`src/rtl/int_sequencer.sv`:
```
`default_nettype none
// ============================================================================
//  Module   : int_sequencer
//  Purpose  : Decode-stage interrupt entry / RTI return sequencer. On an
//             accepted interrupt it freezes fetch, drains the pipeline, pushes
//             PC-low, PC-high and CCR, then redirects the PC to VEC_ADDR.
//             On RTI it pops CCR, PC-high, PC-low and resumes fetch.
//  Options  : `define INT_SEQ_MASK_EN adds an interrupt-enable bit that makes
//             the handler non-reentrant until its RTI completes.
//  Revision : 1.0 - initial release
// ============================================================================
module int_sequencer #(
    parameter int          DRAIN_CYC = 3,
    parameter logic [31:0] VEC_ADDR  = 32'h0000_0000
) (
    input  logic        clk,
    input  logic        rst,
    input  logic        interrupt,
    input  logic        rti_req,
    input  logic        load_use,
    input  logic        mem_stall,
    input  logic [31:0] pc_in,
    input  logic [2:0]  ccr_in,
    output logic        busy,
    output logic        freeze_cu,
    output logic        fetch_pc_enable,
    output logic        stack_push,
    output logic [15:0] push_data,
    output logic        pop_pc1_sig,
    output logic        pop_pc2_sig,
    output logic        pop_ccr_sig,
    output logic        pc_load,
    output logic [31:0] pc_jmp,
    output logic        int_ack
);

    // Drain counter only has to hold DRAIN_CYC-1
    localparam int                 c_cnt_w      = (DRAIN_CYC > 1) ? $clog2(DRAIN_CYC) : 1;
    localparam logic [c_cnt_w-1:0] c_drain_load = c_cnt_w'(DRAIN_CYC - 1);
    localparam logic [c_cnt_w-1:0] c_cnt_one    = c_cnt_w'(1);

    typedef enum logic [3:0] {
        S_IDLE     = 4'd0,
        S_DRAIN    = 4'd1,
        S_PUSH_PCL = 4'd2,
        S_PUSH_PCH = 4'd3,
        S_PUSH_CCR = 4'd4,
        S_VECTOR   = 4'd5,
        S_POP_CCR  = 4'd6,
        S_POP_PCH  = 4'd7,
        S_POP_PCL  = 4'd8,
        S_RESUME   = 4'd9
    } state_t;

    state_t               r_state;
    state_t               w_state_nxt;
    logic                 r_int_pending;
    logic [31:0]          r_saved_pc;
    logic [2:0]           r_saved_ccr;
    logic [c_cnt_w-1:0]   r_drain_cnt;
    logic                 w_int_enable;
    logic                 w_accept;

    // RTI wins over a simultaneous interrupt; a pulse seen during load_use
    // stays in r_int_pending so it is taken once the stall clears.
    assign w_accept = (r_state == S_IDLE) && !rti_req && !load_use &&
                      (r_int_pending || interrupt) && w_int_enable;

`ifdef INT_SEQ_MASK_EN
    logic r_int_enable;

    // Mask further interrupts from entry until the RTI sequence resumes fetch
    always_ff @(posedge clk) begin
        if (rst) begin
            r_int_enable <= 1'b1;
        end else if (w_accept) begin
            r_int_enable <= 1'b0;
        end else if (r_state == S_RESUME) begin
            r_int_enable <= 1'b1;
        end
    end

    assign w_int_enable = r_int_enable;
`else
    assign w_int_enable = 1'b1;
`endif

    // Next-state selection; stack states hold while the stack memory is busy
    always_comb begin
        w_state_nxt = r_state;
        case (r_state)
            S_IDLE: begin
                if (rti_req) begin
                    w_state_nxt = S_POP_CCR;
                end else if (w_accept) begin
                    w_state_nxt = S_DRAIN;
                end
            end
            S_DRAIN: begin
                if (r_drain_cnt == '0) begin
                    w_state_nxt = S_PUSH_PCL;
                end
            end
            S_PUSH_PCL: if (!mem_stall) w_state_nxt = S_PUSH_PCH;
            S_PUSH_PCH: if (!mem_stall) w_state_nxt = S_PUSH_CCR;
            S_PUSH_CCR: if (!mem_stall) w_state_nxt = S_VECTOR;
            S_VECTOR:   w_state_nxt = S_IDLE;
            S_POP_CCR:  if (!mem_stall) w_state_nxt = S_POP_PCH;
            S_POP_PCH:  if (!mem_stall) w_state_nxt = S_POP_PCL;
            S_POP_PCL:  if (!mem_stall) w_state_nxt = S_RESUME;
            S_RESUME:   w_state_nxt = S_IDLE;
            default:    w_state_nxt = S_IDLE;
        endcase
    end

    // State, context capture and Moore outputs decoded from the state being entered
    always_ff @(posedge clk) begin
        if (rst) begin
            r_state         <= S_IDLE;
            r_int_pending   <= 1'b0;
            r_saved_pc      <= 32'h0;
            r_saved_ccr     <= 3'b000;
            r_drain_cnt     <= '0;
            busy            <= 1'b0;
            freeze_cu       <= 1'b0;
            fetch_pc_enable <= 1'b1;
            stack_push      <= 1'b0;
            push_data       <= 16'h0;
            pop_pc1_sig     <= 1'b0;
            pop_pc2_sig     <= 1'b0;
            pop_ccr_sig     <= 1'b0;
            pc_load         <= 1'b0;
            pc_jmp          <= 32'h0;
            int_ack         <= 1'b0;
        end else begin
            r_state <= w_state_nxt;

            // Any interrupt seen while not being accepted merges into one pending bit
            if (w_accept) begin
                r_int_pending <= 1'b0;
                r_saved_pc    <= pc_in;
                r_saved_ccr   <= ccr_in;
                r_drain_cnt   <= c_drain_load;
            end else begin
                r_int_pending <= r_int_pending | interrupt;
                if ((r_state == S_DRAIN) && (r_drain_cnt != '0)) begin
                    r_drain_cnt <= r_drain_cnt - c_cnt_one;
                end
            end

            busy            <= (w_state_nxt != S_IDLE);
            freeze_cu       <= (w_state_nxt != S_IDLE);
            fetch_pc_enable <= (w_state_nxt == S_IDLE) || (w_state_nxt == S_VECTOR);
            stack_push      <= (w_state_nxt == S_PUSH_PCL) || (w_state_nxt == S_PUSH_PCH) ||
                               (w_state_nxt == S_PUSH_CCR);
            pop_ccr_sig     <= (w_state_nxt == S_POP_CCR);
            pop_pc2_sig     <= (w_state_nxt == S_POP_PCH);
            pop_pc1_sig     <= (w_state_nxt == S_POP_PCL);
            pc_load         <= (w_state_nxt == S_VECTOR);
            int_ack         <= (w_state_nxt == S_VECTOR);
            pc_jmp          <= (w_state_nxt == S_VECTOR) ? VEC_ADDR : 32'h0;

            case (w_state_nxt)
                S_PUSH_PCL: push_data <= r_saved_pc[15:0];
                S_PUSH_PCH: push_data <= r_saved_pc[31:16];
                S_PUSH_CCR: push_data <= {13'b0, r_saved_ccr};
                default:    push_data <= 16'h0;
            endcase
        end
    end

endmodule
`default_nettype wire

```
`config.mk`:
```
export PLATFORM = ihp-sg13g2
export DESIGN_NAME = int_sequencer
export DESIGN_NICKNAME = d
export VERILOG_FILES = /design/src/rtl/int_sequencer.sv
export SDC_FILE = /design/constraint.sdc
export NUM_CORES = 1
export LEC_CHECK = 0
export BUFFER_PORTS_ARGS = -buffer_cell sg13g2_buf_2
export CORE_MARGIN = 22
export CORE_UTILIZATION = 52
export DETAILED_ROUTE_END_ITERATION = 8
export PLACE_DENSITY = 0.93
export SLEW_MARGIN = 20
export SYNTH_ARGS = -nofsm -noshare
export SYNTH_HDL_FRONTEND = slang
export SYNTH_SLANG_ARGS = --single-unit
```
`constraint.sdc`:
```
create_clock -name clk -period 1.85 [get_ports clk]
set_clock_uncertainty 0.2 [all_clocks]
set_input_delay 0.2775 -clock clk [delete_from_list [all_inputs] [get_ports clk]]
set_output_delay 0.2775 -clock clk [all_outputs]
set_load 0.005 [all_outputs]
```
### Yosys cells after proc, flatten, opt, wreduce, memory -nomap -nowiden

Cells that the tools add are included.

| storage, ports and cells | value |
|---|---|
| register bits | 65 |

| cells by class | value |
|---|---|
| add/subtract/negate cells | 1 |
| eq/ne operators | 14 |
| multiplexer cells | 13 |
| bitwise gates (word level) | 1 |
| reduce and logical (&&, ||, !) cells | 17 |

Operators with widths:

| kind | number |
|---|---|
| case mux 16 bit (3 select lines) | 1 |
| two-way mux 4 bit | 9 |
| case mux 4 bit (8 select lines) | 1 |
| == test 4 x 3 -> 1 bit, second input constant | 7 |
| == test 4 x 2 -> 1 bit, second input constant | 4 |
| == test 4 bit, second input constant | 2 |
| zero test 4 bit | 2 |
| == test 4 x 1 -> 1 bit, second input constant | 1 |
| logical AND 1 bit | 4 |
| logical OR 1 bit | 4 |
| two-way mux 2 bit | 2 |
| nonzero test 2 bit | 2 |
| nonzero test 4 bit | 1 |
| zero test 1 bit | 2 |
| zero test 2 bit | 1 |
| OR reduction 2 bit | 1 |
| subtractor 2 x 1 -> 2 bit, second input constant | 1 |
| OR 1 bit | 1 |

### Logic depth before layout (Yosys ltp)

Gate-level depths: netlist of the first run.

| logic depth | value |
|---|---|
| depth after elaboration | 10 |
| depth in mapped cells | 8 |
| gate-level depth less buffers | 5 |

### Worst setup path after synthesis of the first run

OpenSTA, ideal clock, no wires.

| timing | value |
|---|---|
| kind | register -> register |
| start point | reg r_state[2] |
| end point | reg pop_ccr_sig |
| setup time | 119 ps |
| arrival time | 980 ps |
| setup slack | 552 ps |
| stages on the path, launching flop included | 8 |
| path buffers | 2 |
| clock period less this slack | 1298 ps |
| path through | dfrbpq_1 > or2_1 > buf_8 > or4_1 > buf_2 > o21ai_1 > nor4_2 > and3_1 |

| between the ends | value |
|---|---|
| cells in the longest elaborated chain, start to end | 8 |

Ends and longest elaborated chain:

| element | RTL line | RTL |
|---|---|---|
| start: declaration | 55 | `state_t r_state;` |
| start signal: assignment | 136 | `r_state <= w_state_nxt;` |
| zero test 4 bit | 66, 91 |  |
| logical AND 1 bit (3 in a row) | 66 | `assign w_accept = (r_state == S_IDLE) && !rti_req && !load_use &&` |
| two-way mux 4 bit | 95 | `end else if (w_accept) begin` |
| two-way mux 4 bit | 93 | `if (rti_req) begin` |
| case mux 4 bit (8 select lines) * | 91 | `case (r_state)` |
| == test 4 x 3 -> 1 bit * | 156 | `pop_ccr_sig <= (w_state_nxt == S_POP_CCR);` |
| end signal: assignment | 156 |  |
| end: declaration | 31 | `output logic pop_ccr_sig,` |

Every way passes the cells marked *; elsewhere a longest branch is shown, timed or not.
A chain may end at the register's enable or synchronous reset.

### Final worst setup path of the first run

| timing | value |
|---|---|
| start point | reg r_state[2] |
| end point | reg r_saved_pc[7] |

| between the ends | value |
|---|---|
| cells in the longest elaborated chain, start to end | 4 |

Ends and longest elaborated chain:

| element | RTL line | RTL |
|---|---|---|
| zero test 4 bit | 66 |  |
| logical AND 1 bit (3 in a row) | 66 |  |
| end signal: assignment | 141 | `r_saved_pc <= pc_in;` |
| end: declaration | 58 | `logic [31:0] r_saved_pc;` |

Every way passes these cells.

==> key figures, run 1 <==
Final layout
  • Diodes inserted: 0
  • Nets: 562
  • Commonest non-fill, non-tap cells in the layout: nand2_1, dfrbpq_1, tiehi, buf_2, a21oi_1
  • Most common cell after layout, fill and taps aside: nand2_1
  • Area Growth Syn to Fin: 36.78%
  • Ratio of cells with drive above 1 in the final layout: 0.1629

Power and ir drop
  • Pleak: 232.7 nW
  • Peak supply drop: 8.394 mV
  • Pwr per Cell Area: 467.0 nW/um^2

CTS
  • H-tree depth: 4
  • CTS buffer count: 17
  • Max Root-Sink Buffers: 2
  • Root Buffer: buf_4
  • Register clock-pin slew on the reported worst setup and hold paths: 0.03 ns
  • TritonCTS clock tree: done
  • Num Clock Sinks: 65
  • Skew-Pair Late Insertion Delay: 0.33 ns

Die
  • Full die area: 21630 sq um
  • Die width: 147.1 um
  • Core ar.: 10480 sq um
  • Initial Utilization: 0.5270
  • Rows: 27
  • Io pins: 98
  • Tap cells: 0
  • Die H: 147.1 um

Timing
  • Slew Limit Fails: 0
  • Final Cycle Share: 0.9303
  • Max-fanout violation count: 1
  • WHS: 0.01578 ns
  • Final Critical Period: 1.721 ns
  • Slew margin rel.: 0.8554
  • Slew @ Worst Pin: 0.3625 ns
  • Final setup violation count: 0
  • RSZ-0062 raised after global routing: no
  • Final worst slack: 0.1290 ns
  • Maximum clock rate: 581.1 MHz
  • Fin Setup TNS: 0 ns
  • Hold Vio Cnt, Final: 0

Worst setup path
  • Worst reg2reg path depth: 6
  • Critical Path Start Type: flip-flop
  • Endpoint type of the worst setup path: flip-flop
  • Critical Path Fanout Max: 8
  • Worst reg2reg startpoint: r_state[2]$_SDFF_PP0_
  • Critical path class: flip-flop to flip-flop
  • Critical Path RT: 1.83 ns
  • R2R setup slack: 0.13 ns
  • Reg2Reg Capture Point: r_saved_pc[7]$_SDFFE_PP0P_
  • CP arrival: 1.70 ns

Detailed routing
  • WL/cell: 23.47 um
  • 1st-pass router iterations: 4
  • Via Count: 2812
  • Post-route DRC: 0
  • Detail Route Antenna Nets: 0
  • Final WL: 12530 um
  • Iter 0 DRT Violations: 215
  • DR vias/cell: 5.266

Flow run
  • Max-cap violation count: 0

Placement
  • I/O Buffers: 65
  • Placer Congestion: 0.5446
  • Dpl ws: 0.1589 ns
  • DP HPWL: 8938 um

Global routing
  • First-pass GRT wire length: 19200 um
  • Pin count of the biggest net entering global routing: 17
  • Initial antenna violation count: 0
  • Vias in the first global route: 2878
  • Total Routing Usage GR: 0.08205
  • Grt ovf: 0

Synth
  • Cells after Synth: 331
  • Seq/Total Area, Yosys: 0.5764
  • Post-synthesis cell area: 5525 sq um
  • Syn. warnings: 1
  • Cell variety after synth: 29
  • Mean Syn Cell Area: 16.69 sq um
  • Synthesized flop and latch total: 65

Min path
  • HP Class: input pin to flip-flop
  • Hold Path Stages: 3
  • Hold EP: r_int_pending$_SDFF_PP0_
  • HP Start: interrupt

Outcome
  • Failing checks: fanout limit
  • Status: complete, but fails checks
==> area by class of cell <==
| type | count | area [sq um] |
|---|---|---|
| timing repair buffer | 132 | 1403 |
| multi-input combinational | 203 | 1765 |
| sequential | 65 | 3184 |
| fill | 466 | 2927 |
| clock buffer | 17 | 391.9 |
| tie | 97 | 704.0 |
| clock inverter | 15 | 81.65 |
| inverter | 5 | 27.22 |
==> state kept, by name (all words and copies together) (netlist names) <==
| signal | count |
|---|---|
| fetch_pc_enable | 1 |
| r_saved_ccr | 3 |
| pop_ccr_sig | 1 |
| stack_push | 1 |
| push_data | 16 |
| pop_pc1_sig | 1 |
| int_ack | 1 |
| r_drain_cnt | 2 |
| freeze_cu | 1 |
| r_state | 4 |
| r_int_pending | 1 |
| r_saved_pc | 32 |
| pop_pc2_sig | 1 |
==> critical path, cell delays in order, from the launching register on <==
cell and delay, ns:
dfrbpq_1 0.24, or2_1 0.21, nor4_1 0.26, buf_1 0.22, buf_1 0.21, nand2_1 0.10
a21oi_1 0.14
==> repair_timing <==
action,in CTS,in global routing
endpoints found under the setup margin,0,1
endpoints found under the hold margin,37,0
gates resized for setup,0,0
hold buffers,36,0
setup buffers,0,2
==> how the worst max path moves through the flow <==
stage	to	from	cells after the start	slack (ns)
global route	r_saved_pc[7]$_SDFFE_PP0P_	r_state[2]$_SDFF_PP0_	6	0.004
finish	r_saved_pc[7]$_SDFFE_PP0P_	r_state[2]$_SDFF_PP0_	6	0.13
floorplan	pop_ccr_sig$_SDFF_PP0_	r_state[2]$_SDFF_PP0_	7	0.55
global placement	push_data[9]$_SDFF_PP0_	mem_stall	7	0.31
detailed placement	push_data[5]$_SDFF_PP0_	mem_stall	7	0.16
CTS	push_data[5]$_SDFF_PP0_	r_state[0]$_SDFF_PP0_	7	0.17
==> metal layers <==
| layer | routed length (um) | GRT usage | up-vias |
|---|---|---|---|
| Metal3 | 5109 | 0.1153 | 143 |
| Metal4 | 968 | 0.008853 | 0 |
| Metal5 | 0 | 0 | - |
| Metal2 | 6453 | 0.2179 | 1257 |
| Metal1 | - | - | 1412 |
==> where the power goes <==
part | total, mW | internal, mW | switching (mW)
Sequential | 2.04 | 2.01 | 0.0315
Combinational | 0.405 | 0.171 | 0.234
Clock | 1.09 | 0.675 | 0.411
==> cells by family (layout without fill, tap and decap cells) <==
| kind of cell | count (synthesis) | after routing | synth area share |
|---|---|---|---|
| other | 2 | 97 | 0.002628 |
| DFF | 65 | 65 | 0.5764 |
| AOI/OAI and AO/OA | 70 | 70 | 0.1234 |
| buffers and inverters | 61 | 169 | 0.1015 |
| and+or+nand+nor | 133 | 133 | 0.1961 |
==> cell usage after synthesis <==
master | instances | share of area
a21o_1 | 2 | 0.0046
a21oi_1 | 47 | 0.077
a21oi_2 | 1 | 0.0026
a221oi_1 | 1 | 0.0026
a22oi_1 | 16 | 0.031
and2_1 | 4 | 0.0066
and3_1 | 1 | 0.0023
buf_1 | 43 | 0.056
buf_2 | 4 | 0.0066
buf_4 | 3 | 0.0079
buf_8 | 6 | 0.026
dfrbpq_1 | 65 | 0.58
inv_1 | 5 | 0.0049
nand2_1 | 73 | 0.096
nand2b_1 | 5 | 0.0082
nand3_1 | 7 | 0.011
nand3b_1 | 3 | 0.0069
nor2_1 | 19 | 0.025
nor2_2 | 2 | 0.0039
nor2b_1 | 2 | 0.0033
nor3_1 | 7 | 0.011
nor4_1 | 3 | 0.0059
nor4_2 | 1 | 0.0039
o21ai_1 | 3 | 0.0049
or2_1 | 4 | 0.0066
or2_2 | 1 | 0.0020
or4_1 | 1 | 0.0026
tiehi | 1 | 0.0013
tielo | 1 | 0.0013
==> per-stage QoR <==
step | area (sq um) | util | power (mW) | cells
after detailed placement | 6481 | 0.6182 | 2.390 | 464
after global placement | 6481 | 0.6182 | 2.373 | 464
after global routing | 7557 | 0.7208 | 3.654 | 534
after floorplan | 6214 | - | 2.318 | 426
after CTS | 7542 | 0.7195 | 3.517 | 532
final | 7557 | 0.7208 | 3.529 | 534
Power figures use the tool's default switching activity.
==> run 2, diff against run 1 <==
clock period = 1.9 ns   (was 1.85 ns; I/O delays follow)
==> run 2 against run 1 <==
Compared with the run above: the flow still finishes with violations (fanout limit); non-clock buffer count down 3; critical path type unchanged; die area unchanged; flip-flop and latch count stayed put; clock power decreased by 4%; register-to-register slack worse by 0.03 ns.
==> key figures, run 2 (synthesis results as in run 1) <==
Timing
  • Final Cycle Share: 0.9471 (+0.01684)
  • Slew @ Worst Pin: 0.3604 ns (-0.002099 ns)
  • Slew Limit Fails: 0 (unchanged)
  • Max-fanout violation count: 1 (unchanged)
  • Maximum clock rate: 555.7 MHz (-4.4%)
  • Fin Setup TNS: 0 ns (unchanged)
  • RSZ-0062 raised after global routing: no
  • Final Critical Period: 1.799 ns (+0.07852 ns)
  • Hold Vio Cnt, Final: 0 (unchanged)
  • WHS: 0.05258 ns (+0.03679 ns)
  • Final setup violation count: 0 (unchanged)
  • Slew margin rel.: 0.8563 (about the same)

Outcome
  • Failing checks: fanout limit
  • Status: complete, but fails checks

Min path
  • HP Start: rti_req
  • HP Class: input pin to flip-flop
  • Hold EP: r_state[2]$_SDFF_PP0_
  • Hold Path Stages: 3 (unchanged)

Final layout
  • Top reg by flops: r_saved_pc
  • Commonest non-fill, non-tap cells in the layout: nand2_1, buf_2, dfrbpq_1, tiehi, a21oi_1
  • Most common cell after layout, fill and taps aside: nand2_1
  • Max reg flops: 32 (unchanged)
  • Seq. cell area: 3184 sq um (unchanged)
  • Diodes inserted: 0 (unchanged)
  • Area Growth Syn to Fin: 36.91% (about the same)
  • Fin util: 0.7215 (about the same)
  • Top Registers: r_saved_pc: 32 flops, push_data: 16 flops, r_state: 4 flops
  • Nets: 559 (-0.53%)
  • Filler Cell Count: 461 (-1.1%)
  • Footprint of the multi-input gates: 1765 sq um (unchanged)
  • Ratio of cells with drive above 1 in the final layout: 0.1695 (+0.006570)

Worst setup path
  • Worst reg2reg startpoint: r_state[0]$_SDFF_PP0_
  • Worst reg2reg path depth: 8 (+2)
  • Critical Path Fanout Max: 8 (unchanged)
  • R2R setup slack: 0.10 ns (-0.03 ns)
  • Critical Path Start Type: flip-flop
  • Critical path class: flip-flop to flip-flop
  • Endpoint type of the worst setup path: flip-flop
  • Reg2Reg Capture Point: push_data[6]$_SDFF_PP0_
  • CP arrival: 1.79 ns (+0.09 ns)
  • Critical Path RT: 1.89 ns (+0.06 ns)

CTS
  • Register clock-pin slew on the reported worst setup and hold paths: 0.03 ns (about the same)
  • Max Root-Sink Buffers: 2 (unchanged)
  • CTS buffer count: 17 (unchanged)
  • H-tree depth: 4 (unchanged)
  • Num Clock Sinks: 65 (unchanged)
  • Skew-Pair Late Insertion Delay: 0.33 ns (about the same)
  • TritonCTS clock tree: done
  • Root Buffer: buf_4
  • Number of cells upsized or downsized after cts: 0 (unchanged)

Die
  • Die H: 147.1 um (unchanged)
  • Die width: 147.1 um (unchanged)
  • Initial Utilization: 0.5270 (unchanged)
  • Tap cells: 0 (unchanged)
  • Rows: 27 (unchanged)
  • Full die area: 21630 sq um (unchanged)
  • Io pins: 98 (unchanged)
  • Core ar.: 10480 sq um (unchanged)

Detailed routing
  • Via Count: 2692 (-4.3%)
  • Iter 0 DRT Violations: 167 (-22%)
  • DR vias/cell: 5.070 (-3.7%)
  • Final WL: 11790 um (-6.0%)
  • Metal4 wire length: 460 um (-52%)
  • Metal3 wire len: 4773 um (-6.6%)
  • WL/cell: 22.19 um (-5.4%)
  • Metal2 wire length: 6551 um (+1.5%)
  • 1st-pass router iterations: 6 (+2)
  • Post-route DRC: 0 (unchanged)
  • DR top layer: Metal4
  • Detail Route Antenna Nets: 0 (unchanged)

Global routing
  • Grt ovf: 0 (unchanged)
  • Vias in the first global route: 2841 (-1.3%)
  • Pin count of the biggest net entering global routing: 17 (unchanged)
  • First-pass GRT wire length: 18310 um (-4.7%)
  • Initial antenna violation count: 0 (unchanged)
  • Total Routing Usage GR: 0.07687 (-0.005184)

Power and ir drop
  • Clock Power Share: 0.306 (-0.002)
  • Sequential Power Share: 0.579 (+0.002)
  • P_sw: 0.6482 mW (-4.2%)
  • Combinational power share: 0.115 (about the same)
  • Pleak: 234.1 nW (+0.60%)
  • Peak supply drop: 4.411 mV (-47%)
  • Internal Power: 2.784 mW (-2.4%)
  • Sw Ratio: 0.1889 (-0.002857)
  • Pwr per Cell Area: 453.7 nW/um^2 (-2.8%)

Placement
  • I/O Buffers: 65 (unchanged)
  • Placer Congestion: 0.5714 (+4.9%)
  • DP HPWL: 8681 um (-2.9%)

Flow run
  • Max-cap violation count: 0 (unchanged)
[run 2: changes by cell type in the layout (fill, tap and decap cells not counted), sizes merged]
cell,change
buf,-4
dlygate4sd3,+1
[run 2: layer usage]
metal	vias to the layer above	track usage
Metal4	0	0.002807
Metal5	-	0
Metal3	84	0.1096
Metal1	1408	-
Metal2	1200	0.2075
[run 2: final cells by class]
cell class	count	area share
sequential	65	0.4210
tie	97	0.09307
clock inverter	15	0.01079
timing repair buffer	129	0.1864
clock buffer	17	0.05181
inverter	5	0.003598
multi-input combinational	203	0.2334
[run 2: power by group through the flow]
stage | logic [mW] | registers, mW | clock network, mW
CTS | 0.381 | 1.98 | 1.06
floorplan | 0.266 | 1.99 | 0
global route | 0.434 | 1.99 | 1.13
finish | 0.395 | 1.99 | 1.05
global placement | 0.322 | 2.00 | 0
detailed placement | 0.332 | 2.00 | 0
[run 2: through the flow]
| step | cells | instance area (sq um) | worst slack (ns) | power [mW] |
|---|---|---|---|---|
| 2_1_floorplan | 426 | 6214 | 0.6015 | 2.257 |
| 3_5_place_dp | 462 | 6486 | 0.2255 | 2.335 |
| 5_1_grt | 531 | 7564 | 0.04182 | 3.553 |
| 4_1_cts | 531 | 7564 | 0.2294 | 3.429 |
| 6_report | 531 | 7564 | 0.1005 | 3.432 |
| 3_3_place_gp | 462 | 6486 | 0.3073 | 2.322 |
[run 2: critical path: stages, from the launching register on]
cell	delay [ns]
dfrbpq_1	0.24
buf_1	0.16
nand3b_1	0.15
nand2b_1	0.12
a21oi_1	0.18
o21ai_1	0.26
buf_8	0.15
buf_2	0.09
nor2_1	0.10
[run 2: what timing repair did]
action,4_1_cts,5_1_grt
hold buffers,37,0
setup buffers,0,0
hold endpoints to repair,40,0
[run 2: worst max path at each step]
| stage | slack, ns | end | startpoint |
|---|---|---|---|
| final | 0.10 | push_data[6]$_SDFF_PP0_ | r_state[0]$_SDFF_PP0_ |
| after global routing | 0.04 | push_data[6]$_SDFF_PP0_ | r_state[0]$_SDFF_PP0_ |
| after CTS | 0.23 | push_data[7]$_SDFF_PP0_ | r_state[0]$_SDFF_PP0_ |
| after detailed placement | 0.23 | push_data[7]$_SDFF_PP0_ | mem_stall |
| after global placement | 0.31 | r_saved_pc[27]$_SDFFE_PP0P_ | r_state[2]$_SDFF_PP0_ |
| after floorplan | 0.60 | pop_ccr_sig$_SDFF_PP0_ | r_state[2]$_SDFF_PP0_ |
==> run 3, diff against run 2 <==
CORE_UTILIZATION = 55   (was 52)
PLACE_DENSITY = 0.95   (was 0.93)
clock period = 2.1 ns   (was 1.9 ns; I/O delays follow)
==> run 3 against run 2 <==
Compared with the run above: the flow still finishes with violations (fanout limit); highest routed layer is now Metal5; largest power group unchanged; largest cell class unchanged; worst setup slack gained 0.29 ns; non-clock buffer count is the same; flip-flop and latch count is the same; clock power shrank 9%; die area shrank 3.8%; critical path depth shrank 1; hold slack gained 0.017 ns; final area shrank 0.38%; sequential share of layout area grew 0.16 points; count of clock-buffer cells in the layout is the same; sequential power shrank 10%; critical path type unchanged.
==> key figures, run 3 (synthesis results as in run 1) <==
Timing
  • Slew margin rel.: 0.8550 (-0.001265)
  • Final Critical Period: 1.708 ns (-0.09160 ns)
  • Final Cycle Share: 0.8133 (-0.1338)
  • Max-fanout violation count: 1 (unchanged)
  • RSZ-0062 raised after global routing: no
  • Maximum clock rate: 585.5 MHz (+5.4%)
  • Slew @ Worst Pin: 0.3635 ns (+0.003171 ns)
  • Fin Setup TNS: 0 ns (unchanged)
  • Final setup violation count: 0 (unchanged)
  • Slew Limit Fails: 0 (unchanged)
  • Hold Vio Cnt, Final: 0 (unchanged)

CTS
  • CTS buffer count: 17 (unchanged)
  • Max Root-Sink Buffers: 2 (unchanged)
  • Root Buffer: buf_4
  • Num Clock Sinks: 65 (unchanged)
  • H-tree depth: 4 (unchanged)
  • Register clock-pin slew on the reported worst setup and hold paths: 0.03 ns (about the same)
  • Skew-Pair Late Insertion Delay: 0.33 ns (about the same)
  • TritonCTS clock tree: done

Power and ir drop
  • Peak supply drop: 2.863 mV (-35%)
  • Clock Power Share: 0.308 (+0.002)
  • Sw Ratio: 0.1892 (+0.0003690)
  • Pwr Total: 3.096 mW (-9.8%)
  • Pwr per Cell Area: 410.9 nW/um^2 (-9.4%)
  • Combinational power share: 0.113 (-0.002)
  • Sequential Power Share: 0.579 (about the same)
  • Internal Power: 2.510 mW (-9.8%)
  • Pleak: 191.7 nW (-18%)
  • P_sw: 0.5860 mW (-9.6%)

Die
  • Io pins: 98 (unchanged)
  • Die H: 144.2 um (-1.9%)
  • Tap cells: 0 (unchanged)
  • Rows: 26 (-3.7%)
  • Initial Utilization: 0.5631 (+0.03606)
  • Full die area: 20800 sq um (-3.8%)
  • Core ar.: 9812 sq um (-6.4%)
  • Die width: 144.2 um (-1.9%)

Final layout
  • Max reg flops: 32 (unchanged)
  • Top reg by flops: r_saved_pc
  • Ratio of cells with drive above 1 in the final layout: 0.1638 (-0.005650)
  • Commonest non-fill, non-tap cells in the layout: nand2_1, dfrbpq_1, tiehi, buf_2, a21oi_1
  • Nets: 559 (unchanged)
  • Most common cell after layout, fill and taps aside: nand2_1
  • Diodes inserted: 0 (unchanged)
  • Footprint of the multi-input gates: 1765 sq um (unchanged)
  • Filler Cell Count: 421 (-8.7%)
  • Area Growth Syn to Fin: 36.39%
  • Top Registers: r_saved_pc: 32 flops, push_data: 16 flops, r_state: 4 flops
  • Seq. cell area: 3184 sq um (unchanged)

Worst setup path
  • CP Buf/Inv Count: 2 (-1)
  • Stages on worst setup path: 7 (-1)
  • Critical path's top delay family: compound AO/OA/AOI/OAI gates
  • Worst path cell trace: buf_1 -> nand3b_1 -> nand2b_1 -> a21oi_1 -> o21ai_1 -> buf_1 -> nor2_1
  • Max incr delay on CP: 0.24 ns (-0.02 ns)
  • Critical Path RT: 2.10 ns (+0.21 ns)
  • Slowest CP cell: dfrbpq_1
  • Critical Path Most Common Cell: buf_1
  • Worst reg2reg path depth: 7 (-1)
  • Critical path class: flip-flop to flip-flop
  • Endpoint type of the worst setup path: flip-flop
  • CP arrival: 1.71 ns (-0.08 ns)
  • Critical Path Start Type: flip-flop
  • Critical Path Fanout Max: 8 (unchanged)

Detailed routing
  • DR vias/cell: 5.224 (+3.0%)
  • Post-route DRC: 0 (unchanged)
  • Detail Route Antenna Nets: 0 (unchanged)
  • 1st-pass router iterations: 4 (-2)
  • WL/cell: 23.14 um (+4.3%)
  • Iter 0 DRT Violations: 191 (+14%)
  • Via Count: 2774 (+3.0%)
  • Final WL: 12290 um (+4.3%)

Outcome
  • Status: complete, but fails checks
  • Failing checks: fanout limit

Min path
  • HP Class: input pin to flip-flop
  • Hold Path Stages: 3 (unchanged)

Global routing
  • Initial antenna violation count: 0 (unchanged)
  • First-pass GRT wire length: 18760 um (+2.4%)
  • Pin count of the biggest net entering global routing: 17 (unchanged)
  • Total Routing Usage GR: 0.08216 (+0.005290)
  • Vias in the first global route: 2842 (+0.035%)
  • Grt ovf: 0 (unchanged)

Placement
  • DP HPWL: 8925 um (+2.8%)
  • I/O Buffers: 65 (unchanged)
  • Placer Congestion: 0.5713 (about the same)

Flow run
  • Max-cap violation count: 0 (unchanged)
run 3: changes by cell type in the layout (fill, tap and decap cells not counted), sizes merged:
cell         delta
buf             +1
dlygate4sd3     -1
run 3: path summary, 6_finish.rpt:
check                                            startpoint                           to  slack [ns]
worst max-delay path                  r_state[1]$_SDFF_PP0_      push_data[6]$_SDFF_PP0_        0.39
worst min-delay path                                rti_req        r_state[2]$_SDFF_PP0_        0.07
worst max register to register        r_state[1]$_SDFF_PP0_      push_data[6]$_SDFF_PP0_        0.39
worst min register to register  r_saved_ccr[0]$_SDFFE_PP0P_  r_saved_ccr[0]$_SDFFE_PP0P_        0.10
run 3: stage by stage:
stage	util	worst slack [ns]	cell area, sq um	hold WS (ns)	std cells
2_1_floorplan	-	0.7807	6214	0.07294	426
3_3_place_gp	0.6598	0.4469	6474	0.08428	463
3_5_place_dp	0.6598	0.4242	6474	0.08743	463
4_1_cts	0.7679	0.4180	7535	0.04111	531
5_1_grt	0.7679	0.2733	7535	0.05330	531
6_report	0.7679	0.3921	7535	0.06962	531
run 3: power by group through the flow:
stage	combinational [mW]	sequential, mW	clock [mW]
global route	0.387	1.80	1.02
global placement	0.283	1.81	0
CTS	0.337	1.79	0.967
detailed placement	0.294	1.81	0
floorplan	0.240	1.80	0
finish	0.351	1.79	0.953
run 3: timing repair:
| item | 4_1_cts | 5_1_grt |
|---|---|---|
| endpoints found under the hold margin | 37 | 0 |
| hold buffers | 36 | 0 |
| setup buffers | 0 | 0 |
| resized for setup | 0 | 0 |
run 3: area by class of cell:
| class | count | share of cell area |
|---|---|---|
| clock buffers | 17 | 0.05201 |
| flip-flops and latches | 65 | 0.4226 |
| tie cells | 97 | 0.09343 |
| clock inverters | 15 | 0.01084 |
| repair buffers | 129 | 0.1832 |
| multi-input cells | 203 | 0.2343 |
| inverters | 5 | 0.003612 |
run 3: metal layers:
layer   GRT usage  wire length [um]  vias to the layer above
Metal5          0                 1                        -
Metal4   0.001539               519                        2
Metal3     0.1167              5009                      103
Metal2     0.2243              6756                     1257
Metal1          -                 -                     1412
run 3: worst min-delay path, cell delays in order:
cell and delay (ns):
buf_2 0.08, a221oi_1 0.11, nor3_1 0.06
